$ cat config.mk
export PLATFORM = ihp-sg13g2
export DESIGN_NAME = sdram_port_arbiter
export DESIGN_NICKNAME = d
export VERILOG_FILES = /design/src/rtl/sdram_arb_pkg.sv /design/src/rtl/rr_pick.sv /design/src/rtl/sdram_port_arbiter.sv
export SDC_FILE = /design/constraint.sdc
export NUM_CORES = 1
export LEC_CHECK = 0
export ABC_AREA = 1
export BUFFER_PORTS_ARGS = -buffer_cell sg13g2_buf_2
export CAP_MARGIN = 25
export CORE_ASPECT_RATIO = 1.25
export CORE_UTILIZATION = 44
export DETAILED_ROUTE_END_ITERATION = 7
export PLACE_DENSITY_LB_ADDON = 0.2
export SYNTH_ARGS = -nofsm -noshare
export SYNTH_HDL_FRONTEND = slang
export SYNTH_SLANG_ARGS = --single-unit
$ cat constraint.sdc
create_clock -name i_clk -period 1.3 [get_ports i_clk]
set_input_delay 0.26 -clock i_clk [delete_from_list [all_inputs] [get_ports i_clk]]
set_output_delay 0.26 -clock i_clk [all_outputs]
set_load 0.01 [all_outputs]
$ cat src/rtl/sdram_arb_pkg.sv
// Shared types and constants for the SDRAM port arbiter.
package sdram_arb_pkg;

   // Default widths of the SDRAM controller port.
   localparam int unsigned DEF_ADDR_W = 23;
   localparam int unsigned DEF_DATA_W = 32;

   // Arbiter states.
   typedef enum logic [1:0] {
      IDLE,
      BUSY,
      RELEASE
   } arb_state_e;

   // One SDRAM command at the default port widths.
   typedef struct packed {
      logic                  read;
      logic                  write;
      logic [DEF_ADDR_W-1:0] addr;
      logic [DEF_DATA_W-1:0] wdata;
   } arb_cmd_t;

   // $clog2 clamped to at least one bit, so that degenerate parameters still give legal vectors.
   function automatic int unsigned clog2_min1(input int unsigned value);
      return (value > 1) ? $clog2(value) : 1;
   endfunction

endpackage

$ cat src/rtl/rr_pick.sv
// Round-robin picker: first pending index at or after the pointer, searching cyclically.
module rr_pick
   import sdram_arb_pkg::*;
#(
   parameter int unsigned N_REQ = 3,
   parameter int unsigned PTR_W = clog2_min1(N_REQ)
) (
   input  logic [N_REQ-1:0] i_pending,
   input  logic [PTR_W-1:0] i_ptr,
   output logic             o_valid,
   output logic [PTR_W-1:0] o_idx
);

   logic [PTR_W-1:0] w_cand;

   // Walk the candidates farthest-first so the one nearest the pointer is written last and wins.
   always_comb begin
      o_valid = 1'b0;
      o_idx   = '0;
      w_cand  = '0;
      for (int k = N_REQ - 1; k >= 0; k--) begin
         w_cand = PTR_W'((int'(i_ptr) + k) % N_REQ);
         if (i_pending[w_cand]) begin
            o_valid = 1'b1;
            o_idx   = w_cand;
         end
      end
   end

endmodule

$ cat src/rtl/sdram_port_arbiter.sv
// Shares one SDRAM controller port between N_REQ requesters, one transaction at a time,
// granted round-robin, with a watchdog that aborts transactions the controller never finishes.
module sdram_port_arbiter
   import sdram_arb_pkg::*;
#(
   parameter int unsigned N_REQ   = 3,
   parameter int unsigned ADDR_W  = DEF_ADDR_W,
   parameter int unsigned DATA_W  = DEF_DATA_W,
   parameter int unsigned TIMEOUT = 1023
) (
   input  logic                    i_clk,
   input  logic                    i_rst_n,
   // requester side
   input  logic [N_REQ-1:0]        req_read,
   input  logic [N_REQ-1:0]        req_write,
   input  logic [N_REQ*ADDR_W-1:0] req_addr,
   input  logic [N_REQ*DATA_W-1:0] req_writedata,
   output logic [DATA_W-1:0]       req_readdata,
   output logic [N_REQ-1:0]        req_finished,
   output logic [N_REQ-1:0]        req_error,
   // controller side
   output logic                    sdram_read,
   output logic                    sdram_write,
   output logic [ADDR_W-1:0]       sdram_addr,
   output logic [DATA_W-1:0]       sdram_writedata,
   input  logic [DATA_W-1:0]       sdram_readdata,
   input  logic                    sdram_finished,
   // current owner, one-hot
   output logic [N_REQ-1:0]        grant
);

   localparam int unsigned PTR_W = clog2_min1(N_REQ);
   localparam int unsigned WD_W  = clog2_min1(TIMEOUT + 1);
   localparam logic [WD_W-1:0]  WD_LIMIT = WD_W'(TIMEOUT);
   localparam logic [PTR_W-1:0] LAST_IDX = PTR_W'(N_REQ - 1);

   // Command latched at grant time; it directly drives the controller outputs.
   typedef struct packed {
      logic              read;
      logic              write;
      logic [ADDR_W-1:0] addr;
      logic [DATA_W-1:0] wdata;
   } cmd_t;

   arb_state_e       r_state,  w_state_nxt;
   cmd_t             r_cmd,    w_cmd_nxt;
   logic [PTR_W-1:0] r_gidx,   w_gidx_nxt;
   logic [N_REQ-1:0] r_grant,  w_grant_nxt;
   logic [PTR_W-1:0] r_rr_ptr, w_rr_nxt;
   logic [WD_W-1:0]  r_wd,     w_wd_nxt;
   logic [DATA_W-1:0] r_rdata, w_rdata_nxt;
   logic [N_REQ-1:0] r_fin,    w_fin_nxt;
   logic [N_REQ-1:0] r_err,    w_err_nxt;

   logic [N_REQ-1:0]  w_pending;
   logic              w_pick_valid;
   logic [PTR_W-1:0]  w_pick_idx;
   logic              w_sel_rd;
   logic              w_sel_wr;
   logic [ADDR_W-1:0] w_sel_addr;
   logic [DATA_W-1:0] w_sel_data;
   logic [N_REQ-1:0]  w_sel_onehot;
   logic [PTR_W-1:0]  w_rr_after;

   assign w_pending = req_read | req_write;

   rr_pick #(
      .N_REQ (N_REQ),
      .PTR_W (PTR_W)
   ) u_rr_pick (
      .i_pending (w_pending),
      .i_ptr     (r_rr_ptr),
      .o_valid   (w_pick_valid),
      .o_idx     (w_pick_idx)
   );

   // Select the picked requester's command fields and one-hot grant.
   always_comb begin
      w_sel_rd     = 1'b0;
      w_sel_wr     = 1'b0;
      w_sel_addr   = '0;
      w_sel_data   = '0;
      w_sel_onehot = '0;
      for (int i = 0; i < N_REQ; i++) begin
         if (w_pick_idx == PTR_W'(i)) begin
            w_sel_rd        = req_read[i];
            w_sel_wr        = req_write[i];
            w_sel_addr      = req_addr[i*ADDR_W +: ADDR_W];
            w_sel_data      = req_writedata[i*DATA_W +: DATA_W];
            w_sel_onehot[i] = 1'b1;
         end
      end
   end

   // Pointer after the current owner, wrapping explicitly for non-power-of-2 N_REQ.
   assign w_rr_after = (r_gidx == LAST_IDX) ? '0 : r_gidx + PTR_W'(1);

   // Next-state and registered-output logic.
   always_comb begin
      w_state_nxt = r_state;
      w_cmd_nxt   = r_cmd;
      w_gidx_nxt  = r_gidx;
      w_grant_nxt = r_grant;
      w_rr_nxt    = r_rr_ptr;
      w_wd_nxt    = r_wd;
      w_rdata_nxt = r_rdata;
      w_fin_nxt   = '0;
      w_err_nxt   = '0;

      unique case (r_state)
         IDLE: begin
            w_cmd_nxt   = '0;
            w_grant_nxt = '0;
            if (w_pick_valid) begin
               w_state_nxt     = BUSY;
               w_gidx_nxt      = w_pick_idx;
               w_grant_nxt     = w_sel_onehot;
               w_wd_nxt        = '0;
               // read+write together is served as a write
               w_cmd_nxt.write = w_sel_wr;
               w_cmd_nxt.read  = w_sel_rd & ~w_sel_wr;
               w_cmd_nxt.addr  = w_sel_addr;
               w_cmd_nxt.wdata = w_sel_data;
            end
         end

         BUSY: begin
            if (r_wd != WD_LIMIT) begin
               w_wd_nxt = r_wd + WD_W'(1);
            end
            // a completion in the same cycle as the limit still counts as a completion
            if (sdram_finished || (r_wd == WD_LIMIT)) begin
               w_fin_nxt   = r_grant;
               w_rr_nxt    = w_rr_after;
               w_cmd_nxt   = '0;
               w_grant_nxt = '0;
               w_state_nxt = RELEASE;
               if (!sdram_finished) begin
                  w_err_nxt   = r_grant;
                  w_rdata_nxt = '0;
               end else if (r_cmd.read) begin
                  w_rdata_nxt = sdram_readdata;
               end
            end
         end

         RELEASE: begin
            // one quiet cycle lets the served requester drop its request before re-arbitration
            w_cmd_nxt   = '0;
            w_grant_nxt = '0;
            w_state_nxt = IDLE;
         end

         default: begin
            w_cmd_nxt   = '0;
            w_grant_nxt = '0;
            w_state_nxt = IDLE;
         end
      endcase
   end

   // State and output registers with synchronous active-low reset.
   always_ff @(posedge i_clk) begin
      if (!i_rst_n) begin
         r_state  <= IDLE;
         r_cmd    <= '0;
         r_gidx   <= '0;
         r_grant  <= '0;
         r_rr_ptr <= '0;
         r_wd     <= '0;
         r_rdata  <= '0;
         r_fin    <= '0;
         r_err    <= '0;
      end else begin
         r_state  <= w_state_nxt;
         r_cmd    <= w_cmd_nxt;
         r_gidx   <= w_gidx_nxt;
         r_grant  <= w_grant_nxt;
         r_rr_ptr <= w_rr_nxt;
         r_wd     <= w_wd_nxt;
         r_rdata  <= w_rdata_nxt;
         r_fin    <= w_fin_nxt;
         r_err    <= w_err_nxt;
      end
   end

   assign sdram_read      = r_cmd.read;
   assign sdram_write     = r_cmd.write;
   assign sdram_addr      = r_cmd.addr;
   assign sdram_writedata = r_cmd.wdata;
   assign req_readdata    = r_rdata;
   assign req_finished    = r_fin;
   assign req_error       = r_err;
   assign grant           = r_grant;

endmodule

**Word level (Yosys, flattened, before mapping)**

Index checks and enable logic that the tools add are counted.

- Bitwise gates (word level): 6
- Eq/ne operators: 10
- Muxes and demuxes: 42
- $lt $le $gt $ge: 3
- Div/mod/pow operators: 3
- $add $sub $neg: 4
- Reductions and logical operators: 11

Operators by type and width:

| operator | count |
|---|---|
| $mux W32 | 5 |
| $mux W57 | 2 |
| $pmux W57 S2 | 1 |
| $mux W23 | 3 |
| $mod A32 B2 Y32 const B | 2 |
| $mod A2 B2 Y32 const B | 1 |
| $mux W10 | 2 |
| $pmux W10 S2 | 1 |
| $mux W1 | 15 |
| $mux W2 | 6 |
| $add A10 B1 Y10 const B | 1 |
| $eq A10 B10 Y1 const B | 1 |
| $ne A10 B10 Y1 const B | 1 |
| $lt A2 B3 Y1 const B | 3 |
| $reduce_and A3 Y1 | 3 |
| $bmux W1 S2 | 3 |
| $mux W3 | 2 |
| $pmux W3 S2 | 1 |
| $reduce_and A2 Y1 | 3 |
| $eq A2 B1 Y1 const B | 2 |
| $eq A2 B2 Y1 const B | 2 |
| $logic_not A2 Y1 | 2 |
| $ne A2 B1 Y1 const B | 2 |
| $ne A2 B2 Y1 const B | 2 |
| other kinds (10) | 13 |

- Logic and storage cells: 91
- Bits in registers: 114
- Input bits: 206
- Output and inout port bits: 98

**Logic depth before layout (Yosys ltp)**

Gate-level depths: netlist (run 1).

- Depth in word-level cells: 15
- Mapped depth: 16
- Depth with buffers taken out: 14

**Modules after synthesis**

Synthesis (run 1) repeated with hierarchy kept, for this count alone.

- Cell total of the unflattened synthesis: 782
- Area total of the unflattened synthesis: 11,563.2 µm²

Modules (own cells, without submodules):

| module | instances | area each (µm²) | cells each |
|---|---|---|---|
| sdram_port_arbiter | 1 | 11,329.1 | 754 |
| rr_pick | 1 | 234.1 | 28 |

**Worst setup path after synthesis (run 1)**

No wires, ideal clock.

- Path type: reg-to-reg
- From: reg r_wd[0]
- To: reg r_rdata[0], in the netlist req_readdata[0]
- Period minus slack after synthesis: 1.334 ns
- Slack: -0.034 ns
- Arrival: 1.210 ns
- Stages on the path, launching flop included: 14
- Path buffers: 2
- Cell sequence: dfrbpq_1 -> nand3_1 -> nor2_2 -> nand3_1 -> nor2b_2 -> nand2_2 -> nand2_1 -> nand2_2 -> inv_2 -> nand2_2 -> buf_4 -> buf_8 -> a21oi_1 -> nor2_1

- Cells in the longest elaborated chain, start to end: 3

RTL lines:

| item | RTL line | source |
|---|---|---|
| start: declaration | sdram_port_arbiter.sv:50 | `logic [WD_W-1:0] r_wd, w_wd_nxt;` |
| start signal: assignment | sdram_port_arbiter.sv:180 | `r_wd <= w_wd_nxt;` |
| $eq A10 B10 Y1 | sdram_port_arbiter.sv:132 | `if (sdram_finished \|\| (r_wd == WD_LIMIT)) begin` |
| $logic_or A1 B1 Y1 | sdram_port_arbiter.sv:132 |  |
| $reduce_and A3 Y1 (no line) | -- |  |
| end signal: assignment | sdram_port_arbiter.sv:181 | `r_rdata <= w_rdata_nxt;` |
| end: declaration | sdram_port_arbiter.sv:51 | `logic [DATA_W-1:0] r_rdata, w_rdata_nxt;` |

Every way passes these cells.
A chain may end at the register's enable or synchronous reset.

**Final worst setup path (run 1)**

- From: reg r_wd[2]
- To: reg r_rdata[10], in the netlist req_readdata[10]

The elaborated chain is that of the path after synthesis.

==> results of run 1 <==
[cells in the final DEF, fill, tap and decap left out, types with 44 or more instances in the layout]
cell type	n
nand2_2	64
nor2_2	63
a21oi_1	59
inv_1	48
o21ai_1	48
a21oi_2	47
buf_1	86
buf_2	323
nand2_1	78
a22oi_1	44
buf_8	78
dfrbpq_1	110
tiehi	114
[through the flow]
stage | cell area (µm²) | instances | setup WS (ps)
finish | 19500 | 1360 | -185
global route | 19500 | 1360 | -300
global placement | 15600 | 1265 | -215
detailed placement | 15600 | 1265 | -257
floorplan | 11900 | 870 | -25.4
CTS | 18200 | 1350 | -83.3
[critical path: stages (launching register included)]
cell      delay [ps]
dfrbpq_2         180
nand3_1          120
nor2_2            80
nand3_1          130
nor2b_2           80
nand2_2           60
nand2_2           40
nand2_2           50
inv_2             40
nand2_2          110
buf_8            140
buf_1            100
nor2_2            70
a21oi_1           40
nor2_1            90
[cells in the mapped netlist (3+ instances only)]
cell type,count,share of area
a22oi_1,44,0.043
nand2_1,139,0.092
buf_1,25,0.017
buf_8,3,0.0064
nor2_2,3,0.0030
nor2_1,91,0.060
buf_4,6,0.0079
nor2b_1,64,0.053
nand2b_1,10,0.0083
nand2_2,3,0.0030
buf_2,16,0.013
o21ai_1,48,0.040
nor3_1,27,0.022
nand3_1,9,0.0074
dfrbpq_1,114,0.51
a21oi_1,105,0.087
inv_1,40,0.020
[registers in the layout, indices dropped and copies added, names as in the netlist]
signal           flops
r_wd                10
grant                3
sdram_writedata     32
sdram_read           1
sdram_write          1
r_rr_ptr             2
req_readdata        32
r_gidx               2
req_error            3
req_finished         3
r_state              2
sdram_addr          23
[metal layers]
metal	GRT usage	vias up
Metal1	-	3688
Metal2	0.315	3282
Metal3	0.176	222
Metal4	0.00120	0
Metal5	0	-
[path summary, 6_finish.rpt]
path | start | endpoint | slack [ps] | depth (start not counted)
setup / recovery | r_wd[2] | req_readdata[10] | -180 | 14
hold / removal | sdram_readdata[30] | req_readdata[30] | 90 | 3
setup reg to reg | r_wd[2] | req_readdata[10] | -180 | 14
hold reg to reg | sdram_writedata[1] | sdram_writedata[1] | 290 | 2
[logic make-up (layout without fill, tap and decap cells)]
group	after synthesis	count (layout)	share of synthesized area
simple gates	350	350	0.253
compound gates	198	198	0.171
flops	114	114	0.508
buf+inv	93	583	0.0662
other cells	1	114	0.000660
xor+xnor	1	1	0.00132
[area by class of cell]
class                      count  area (µm²)
multi-input combinational    549        5640
sequential                   114        5590
timing repair buffer         477        5570
fill                        1022        5050
clock buffer                  49        1500
tie                          114         827
inverter                      43         287
clock inverter                14        76.2
[power by group through the flow]
| stage | combinational [mW] | clock [mW] | sequential [mW] |
|---|---|---|---|
| after global routing | 3.33 | 5.40 | 5.36 |
| final | 3.11 | 5.15 | 5.34 |
| after floorplan | 0.996 | 0 | 5.41 |
| after detailed placement | 2.17 | 0 | 5.36 |
| after global placement | 2.14 | 0 | 5.36 |
| after CTS | 2.53 | 5.16 | 5.34 |
[timing repair]
| action | 4_1_cts | 5_1_grt |
|---|---|---|
| gates resized for setup | 125 | 202 |
| setup endpoints to repair | 101 | 111 |
| setup buffers | 24 | 16 |
| hold buffers | 0 | 0 |
| pin swaps | 40 | 90 |
==> flow_metrics.tcl, run 1 <==
set metrics [dict create \
    dr.max_layer_used "Metal4" \
    cp_max_fo 7 \
    antenna_found_initial 0 \
    detailed_place_hpwl_mm 26.1 \
    drcViolationCount 0 \
    wl_per_cell_um 26.2 \
    ys_warn_count 1 \
    finalSetupViolCount 93 \
    dieHeight_um 212 \
    maxCapViolCount 0 \
    port_buffers 303 \
    cp-start-kind "register" \
    p_per_area_nw_per_um2 698 \
    swShare 0.225 \
    post_route_cells_drive_above_1_share 0.499 \
    rsz0062_at_grt "true" \
    clkTransAtPathRegs_ps 20 \
    dieArea_um2 37400 \
    outcome "finished with violations" \
    utilization 0.794 \
    slew_headroom 0.910 \
    route.metal4.wl_mm 1.78 \
    slew_viol_final 0 \
    clockBufferDepth 3 \
    cts_buffers 49 \
    ys_ff_latch 114 \
    grt_overflow 0 \
    setup_tns_ps -9680 \
    drv_fanout 1 \
    power_mw 13.6 \
    wl_metal2_mm 19.5 \
    hold_path_class "in2reg" \
    cts_tree "done" \
    drt_iter0_drc 395 \
    antenna_cells 0 \
    start_util 0.448 \
    insertion_delay_ps 370 \
    intPower_mw 10.5 \
    p_sw_mw 3.06 \
    grt_pass1_wl_mm 50.4 \
    clock-sinks 114 \
    end_kind "register" \
    grt_pass1_vias 7164 \
    tap_cells 0 \
    root_buffer "buf_8" \
    gp_congestion 0.646 \
    required_ps 1530 \
    firstDrtPassIters 4 \
    worstPathArrival_ps 1720 \
    clock.fmax_ghz 0.673 \
    row_count 46 \
    clockPowerShare 0.379 \
    fin_skew_ps 7.89 \
    seq_area_frac_synth 0.508 \
    synth_flop_cell "dfrbpq_1" \
    grt_max_degree 17 \
    syn-cell-area_um2 11000 \
    area_growth_pct 77.2 \
    synth.avg_cell_area_um2 14.5 \
    ctsHtreeMaxLevel 5 \
    drt-total-wl_mm 35.6 \
    finalCriticalPeriod_ps 1480 \
    nNetsFinal 1554 \
    seq_power_share 0.393 \
    timing_worst_slew_pin_value_ps 227 \
    power_frac_comb 0.228 \
    die_x_um 176 \
    vias 7192 \
    core_area_um2 24500 \
    hold_viol_final 0 \
    route.metal3.wl_mm 14.3 \
    vdd_drop_max_uv 13100 \
    critical_path_class "reg2reg" \
    p_leak_nw 509 \
    fin_crit_sh 1.14 \
    layout_setup_ws_ps -185 \
    track_usage 0.119 \
    postRouteAntennaNets 0 \
    synthCells 757 \
    viasPerCell 5.29 \
    hold_ws_ps 88.1 \
    ios 304 \
    yosysUniqueCellTypes 26 \
    violations "max-fanout violations, negative setup slack" \
]
Note: power is estimated with default switching activity, not from simulation.
==> run 2, diff against run 1 <==
--- a/config.mk
+++ b/config.mk
@@ -9,9 +9,10 @@
 export BUFFER_PORTS_ARGS = -buffer_cell sg13g2_buf_2
 export CAP_MARGIN = 25
 export CORE_ASPECT_RATIO = 1.25
-export CORE_UTILIZATION = 44
+export CORE_UTILIZATION = 45
 export DETAILED_ROUTE_END_ITERATION = 7
 export PLACE_DENSITY_LB_ADDON = 0.2
 export SYNTH_ARGS = -nofsm -noshare
 export SYNTH_HDL_FRONTEND = slang
+export SYNTH_HIERARCHICAL = 1
 export SYNTH_SLANG_ARGS = --single-unit
==> flow_metrics.tcl, run 2 <==
set metrics [dict create \
    outcome "finished with violations" \
    violations "max-fanout violations, negative setup slack" \
    synth_flop_cell "dfrbpq_1" \
    seq_area_frac_synth 0.483 \
    place_area_um2 16200 \
    fin_crit_sh 1.27 \
    power_mw 13.0 \
    drcViolationCount 0 \
    port_buffers 303 \
    root_buffer "buf_8" \
    synth_commonest_cells "nand2_1, dfrbpq_1, a21oi_1, nor2b_1, nand3_1" \
    vias 7065 \
    dieHeight_um 214 \
    placedCellCount 1288 \
    netlist_top_cells_area "dfrbpq_1, nand2_1, a21oi_1" \
    insertion_delay_ps 370 \
    finalSetupViolCount 93 \
    viasPerCell 5.12 \
    p_leak_nw 568 \
    yosysUniqueCellTypes 28 \
    cts_hold_buf 0 \
    row_count 47 \
    clock.fmax_ghz 0.606 \
    clkTransAtPathRegs_ps 20 \
    finalCriticalPeriod_ps 1650 \
    vdd_drop_max_uv 10800 \
    detailed_place_hpwl_mm 25.9 \
    n_fill_cell 1141 \
    required_ps 1540 \
    core_area_um2 25400 \
    p_per_area_nw_per_um2 678 \
    yosysTopAreaCellShare 0.483 \
    postRouteAntennaNets 0 \
    grt_pass1_vias 7244 \
    final_cell_area_um2 19100 \
    cp_max_fo 7 \
    grt_pass1_wl_mm 49.6 \
    ys_ff_latch 114 \
    ios 304 \
    timing_worst_slew_pin_value_ps 247 \
    layout_commonest_cell "buf_2" \
    cts_buffers 49 \
    yosysTopAreaCell "dfrbpq_1" \
    start_util 0.455 \
    synth.avg_cell_area_um2 14.8 \
    rsz0062_at_grt "true" \
    wl_per_cell_um 24.4 \
    ys_warn_count 4 \
    track_usage 0.116 \
    hold_viol_final 0 \
    antenna_found_initial 0 \
    syn-cell-area_um2 11600 \
    critical_path_class "reg2reg" \
    drt-total-wl_mm 33.7 \
    slew_viol_final 0 \
    layout_setup_ws_ps -349 \
    end_kind "register" \
    fin_cells 1381 \
    cts_tree "done" \
    maxCapViolCount 0 \
    cp-start-kind "register" \
    synthCells 782 \
    post_route_cells_drive_above_1_share 0.420 \
    hold_path_class "in2reg" \
    tap_cells 0 \
    fin_skew_ps 10.7 \
    clockBufferDepth 3 \
    firstDrtPassIters 4 \
    nNetsFinal 1575 \
    die_x_um 178 \
    grt_max_degree 17 \
    slew_headroom 0.901 \
    drv_fanout 1 \
    grt_overflow 0 \
    worstPathArrival_ps 1890 \
    clock-sinks 114 \
    antenna_cells 0 \
    dieArea_um2 38200 \
    gp_congestion 0.632 \
    final_cell_mix "buf_2, nand2_1, tiehi" \
    area_growth_pct 65.3 \
    ctsHtreeMaxLevel 5 \
    yosysMostFrequentCell "nand2_1" \
    drt_iter0_drc 392 \
]
run 2: power breakdown:
part / switching, mW / total (mW) / internal (mW)
logic: 1.18 / 2.54 / 1.36
clock network: 1.43 / 5.10 / 3.67
registers: 0.115 / 5.32 / 5.20
run 2: cells by family (layout without fill, tap and decap cells):
logic type	count (synthesis)	count (layout)	synth area share
and+or+nand+nor	464	464	0.346
xor gates and xnor gates	3	3	0.00377
other	1	114	0.000628
buffers and inverters	91	577	0.0656
AOI/OAI and AO/OA	109	109	0.101
DFF	114	114	0.483
run 2: final timing paths:
path	start	slack, ps	cells past startpoint	to
worst max-delay path	r_rr_ptr[0]	-350	13	sdram_writedata[0]
worst min-delay path	req_addr[65]	120	3	sdram_addr[19]
worst max register to register	r_rr_ptr[0]	-350	13	sdram_writedata[0]
worst min register to register	sdram_addr[18]	290	2	sdram_addr[18]
run 2: critical path, cell delays in order (launching register included):
cell,delay (ps)
dfrbpq_2,210
xor2_1,130
o21ai_1,170
inv_1,80
nand2_1,60
nand2_2,80
buf_1,90
nor2b_2,90
nor2b_2,90
buf_8,100
buf_16,80
buf_8,70
a221oi_1,170
a21oi_1,100
run 2: repair_timing:
item / in CTS / in global routing
pin swaps: 57 / 68
resized for setup: 88 / 89
setup buffers: 33 / 10
setup endpoints to repair: 72 / 113
run 2: stage by stage:
step,worst slack [ps],util,TNS (ps),hold slack [ps]
6_report,-349,0.752,-18960,123
5_1_grt,-446,0.752,-30690,90.0
4_1_cts,-200,0.732,-10530,110
3_5_place_dp,-366,0.636,-20940,291
3_3_place_gp,-330,0.636,-18920,279
2_1_floorplan,-126,-,-4890,265
run 2: metal layers:
layer	global-route usage	vias up	routed length (µm)
Metal1	-	3782	-
Metal2	0.295	3114	18100
Metal3	0.177	167	14500
Metal4	0.00199	2	1160
Metal5	0	-	4
run 2: final cells by class:
class                      instances  area (µm²)  area share
clock buffer                      49        1500      0.0787
clock inverter                    14        76.2     0.00399
inverter                          28         183     0.00959
multi-input combinational        576        5600       0.293
sequential                       114        5590       0.293
tie                              114         827      0.0433
timing repair buffer             486        5340       0.279
==> run 3, diff against run 2 <==
--- a/config.mk
+++ b/config.mk
@@ -9,10 +9,10 @@
 export BUFFER_PORTS_ARGS = -buffer_cell sg13g2_buf_2
 export CAP_MARGIN = 25
 export CORE_ASPECT_RATIO = 1.25
-export CORE_UTILIZATION = 45
+export CORE_UTILIZATION = 44
 export DETAILED_ROUTE_END_ITERATION = 7
-export PLACE_DENSITY_LB_ADDON = 0.2
+export PLACE_DENSITY = 0.9
+export SETUP_SLACK_MARGIN = 0.05
 export SYNTH_ARGS = -nofsm -noshare
 export SYNTH_HDL_FRONTEND = slang
-export SYNTH_HIERARCHICAL = 1
 export SYNTH_SLANG_ARGS = --single-unit
==> flow_metrics.tcl, run 3 (synthesis results as in run 1) <==
set metrics [dict create \
    outcome "finished with violations" \
    violations "max-fanout violations, negative setup slack" \
    max_stage_delay_ps 220 \
    grt_pass1_vias 7252 \
    nNetsFinal 1563 \
    wl_per_cell_um 28.0 \
    hold_path_class "in2reg" \
    cts_buffers 49 \
    dieHeight_um 212 \
    end_kind "register" \
    clockBufferDepth 3 \
    die_x_um 176 \
    vdd_drop_max_uv 27200 \
    row_count 46 \
    postRouteAntennaNets 0 \
    crit_slowest_cell "dfrbpq_2" \
    power_mw 13.5 \
    maxCapViolCount 0 \
    port_buffers 303 \
    p_leak_nw 539 \
    grt_overflow 0 \
    slew_headroom 0.891 \
    detailed_place_hpwl_mm 26.8 \
    antenna_found_initial 0 \
    finalSetupViolCount 103 \
    drcViolationCount 0 \
    timing_worst_slew_pin_value_ps 273 \
    antenna_cells 0 \
    cts_tree "done" \
    cp-start-kind "register" \
    area_growth_pct 75.4 \
    tap_cells 0 \
    firstDrtPassIters 5 \
    cp_num_buf_inv 6 \
    fin_crit_sh 1.15 \
    gp_congestion 0.607 \
    required_ps 1550 \
    start_util 0.448 \
    root_buffer "buf_8" \
    n_fill_cell 910 \
    rsz0062_at_grt "true" \
    vias 7678 \
    clock.fmax_ghz 0.666 \
    fin_skew_ps 7.28 \
    cp_max_fo 5 \
    hold_viol_final 0 \
    finalCriticalPeriod_ps 1500 \
    viasPerCell 5.61 \
    grt_pass1_wl_mm 52.7 \
    grt_max_degree 17 \
    path_delay_family "buffers and inverters" \
    dp_slack_ps -296 \
    clkTransAtPathRegs_ps 20 \
    dieArea_um2 37400 \
    ctsHtreeMaxLevel 5 \
    clock-sinks 114 \
    final_cell_mix "buf_2, tiehi, dfrbpq_1" \
    ios 304 \
    layout_commonest_cell "buf_2" \
    critical_path_class "reg2reg" \
    core_area_um2 24500 \
    layout_setup_ws_ps -201 \
    drt-total-wl_mm 38.3 \
    path_cells "xnor2_1 > buf_2 > nand2b_1 > buf_1 > nand3_1 > nor2_1 > nand2_1 > nand2_2 > buf_2 > nand2_2 > inv_4 > buf_16 > nor3_2 > buf_1 > nor3_2" \
    insertion_delay_ps 370 \
    slew_viol_final 0 \
    post_route_cells_drive_above_1_share 0.484 \
    p_per_area_nw_per_um2 700 \
    place_area_um2 15600 \
    hold_ws_ps 100 \
    track_usage 0.126 \
    final_cell_area_um2 19300 \
    drt_iter0_drc 523 \
    drv_fanout 1 \
    worstPathArrival_ps 1750 \
]
## run 3: cell count changes in the layout (fill, tap and decap cells not counted), moves of 20 or more
| cell | delta |
|---|---|
| nand2b_2 | -30 |
| nor2b_1 | +24 |
| nand4_1 | -32 |
| nor3_2 | +20 |
| nand3_1 | -35 |
| a22oi_1 | +44 |
| nor2_2 | +60 |
| nor2b_2 | -21 |
| a21oi_1 | -20 |
| nand2_1 | -102 |
| o21ai_1 | +44 |
| a221oi_1 | -32 |
| a21oi_2 | +54 |
## run 3: path summary, 6_finish.rpt
path / start / cells past startpoint / end / slack (ps)
worst max-delay path: r_rr_ptr[1] / 15 / r_wd[5] / -200
worst min-delay path: sdram_readdata[7] / 3 / req_readdata[7] / 100
worst max register to register: r_rr_ptr[1] / 15 / r_wd[5] / -200
worst min register to register: sdram_addr[12] / 2 / sdram_addr[12] / 300
## run 3: through the flow
stage / util / TNS [ps] / instances
3_5_place_dp: 0.635 / -15120 / 1270
5_1_grt: 0.786 / -23170 / 1369
3_3_place_gp: 0.635 / -11280 / 1270
4_1_cts: 0.750 / -5010 / 1363
2_1_floorplan: - / -387 / 870
6_report: 0.786 / -11630 / 1369
## run 3: power breakdown
group | switching [mW] | total, mW | internal (mW)
Combinational | 1.46 | 2.97 | 1.50
Sequential | 0.135 | 5.35 | 5.21
Clock | 1.51 | 5.19 | 3.67
## run 3: cell type report
class / count / area [µm²] / share of cell area
inverters: 43 / 308 / 0.0160
tie cells: 114 / 827 / 0.0429
multi-input cells: 549 / 5640 / 0.292
clock inverters: 14 / 76.2 / 0.00395
clock buffers: 49 / 1500 / 0.0780
flip-flops and latches: 114 / 5590 / 0.290
repair buffers: 486 / 5340 / 0.277
## run 3: layer usage
| metal | GRT usage | up-vias | wire length [µm] |
|---|---|---|---|
| Metal1 | - | 3706 | - |
| Metal2 | 0.347 | 3581 | 21000 |
| Metal3 | 0.167 | 389 | 14100 |
| Metal4 | 0.0129 | 2 | 3150 |
| Metal5 | 0 | - | 4 |
## run 3: timing repair
action                                  CTS  global route
resized for setup                       161           135
pin swaps                                31            48
hold buffers                              0             0
setup buffers                            34            21
endpoints found under the setup margin  108           112
hold endpoints to repair                  0             0
## run 3: worst register-to-register path, stage by stage (launching register included)
cell      delay (ps)
dfrbpq_2         220
xnor2_1          110
buf_2            110
nand2b_1          70
buf_1             80
nand3_1           40
nor2_1            40
nand2_1           50
nand2_2           90
buf_2            110
nand2_2           60
inv_4             50
buf_16            80
nor3_2           120
buf_1            120
nor3_2            50
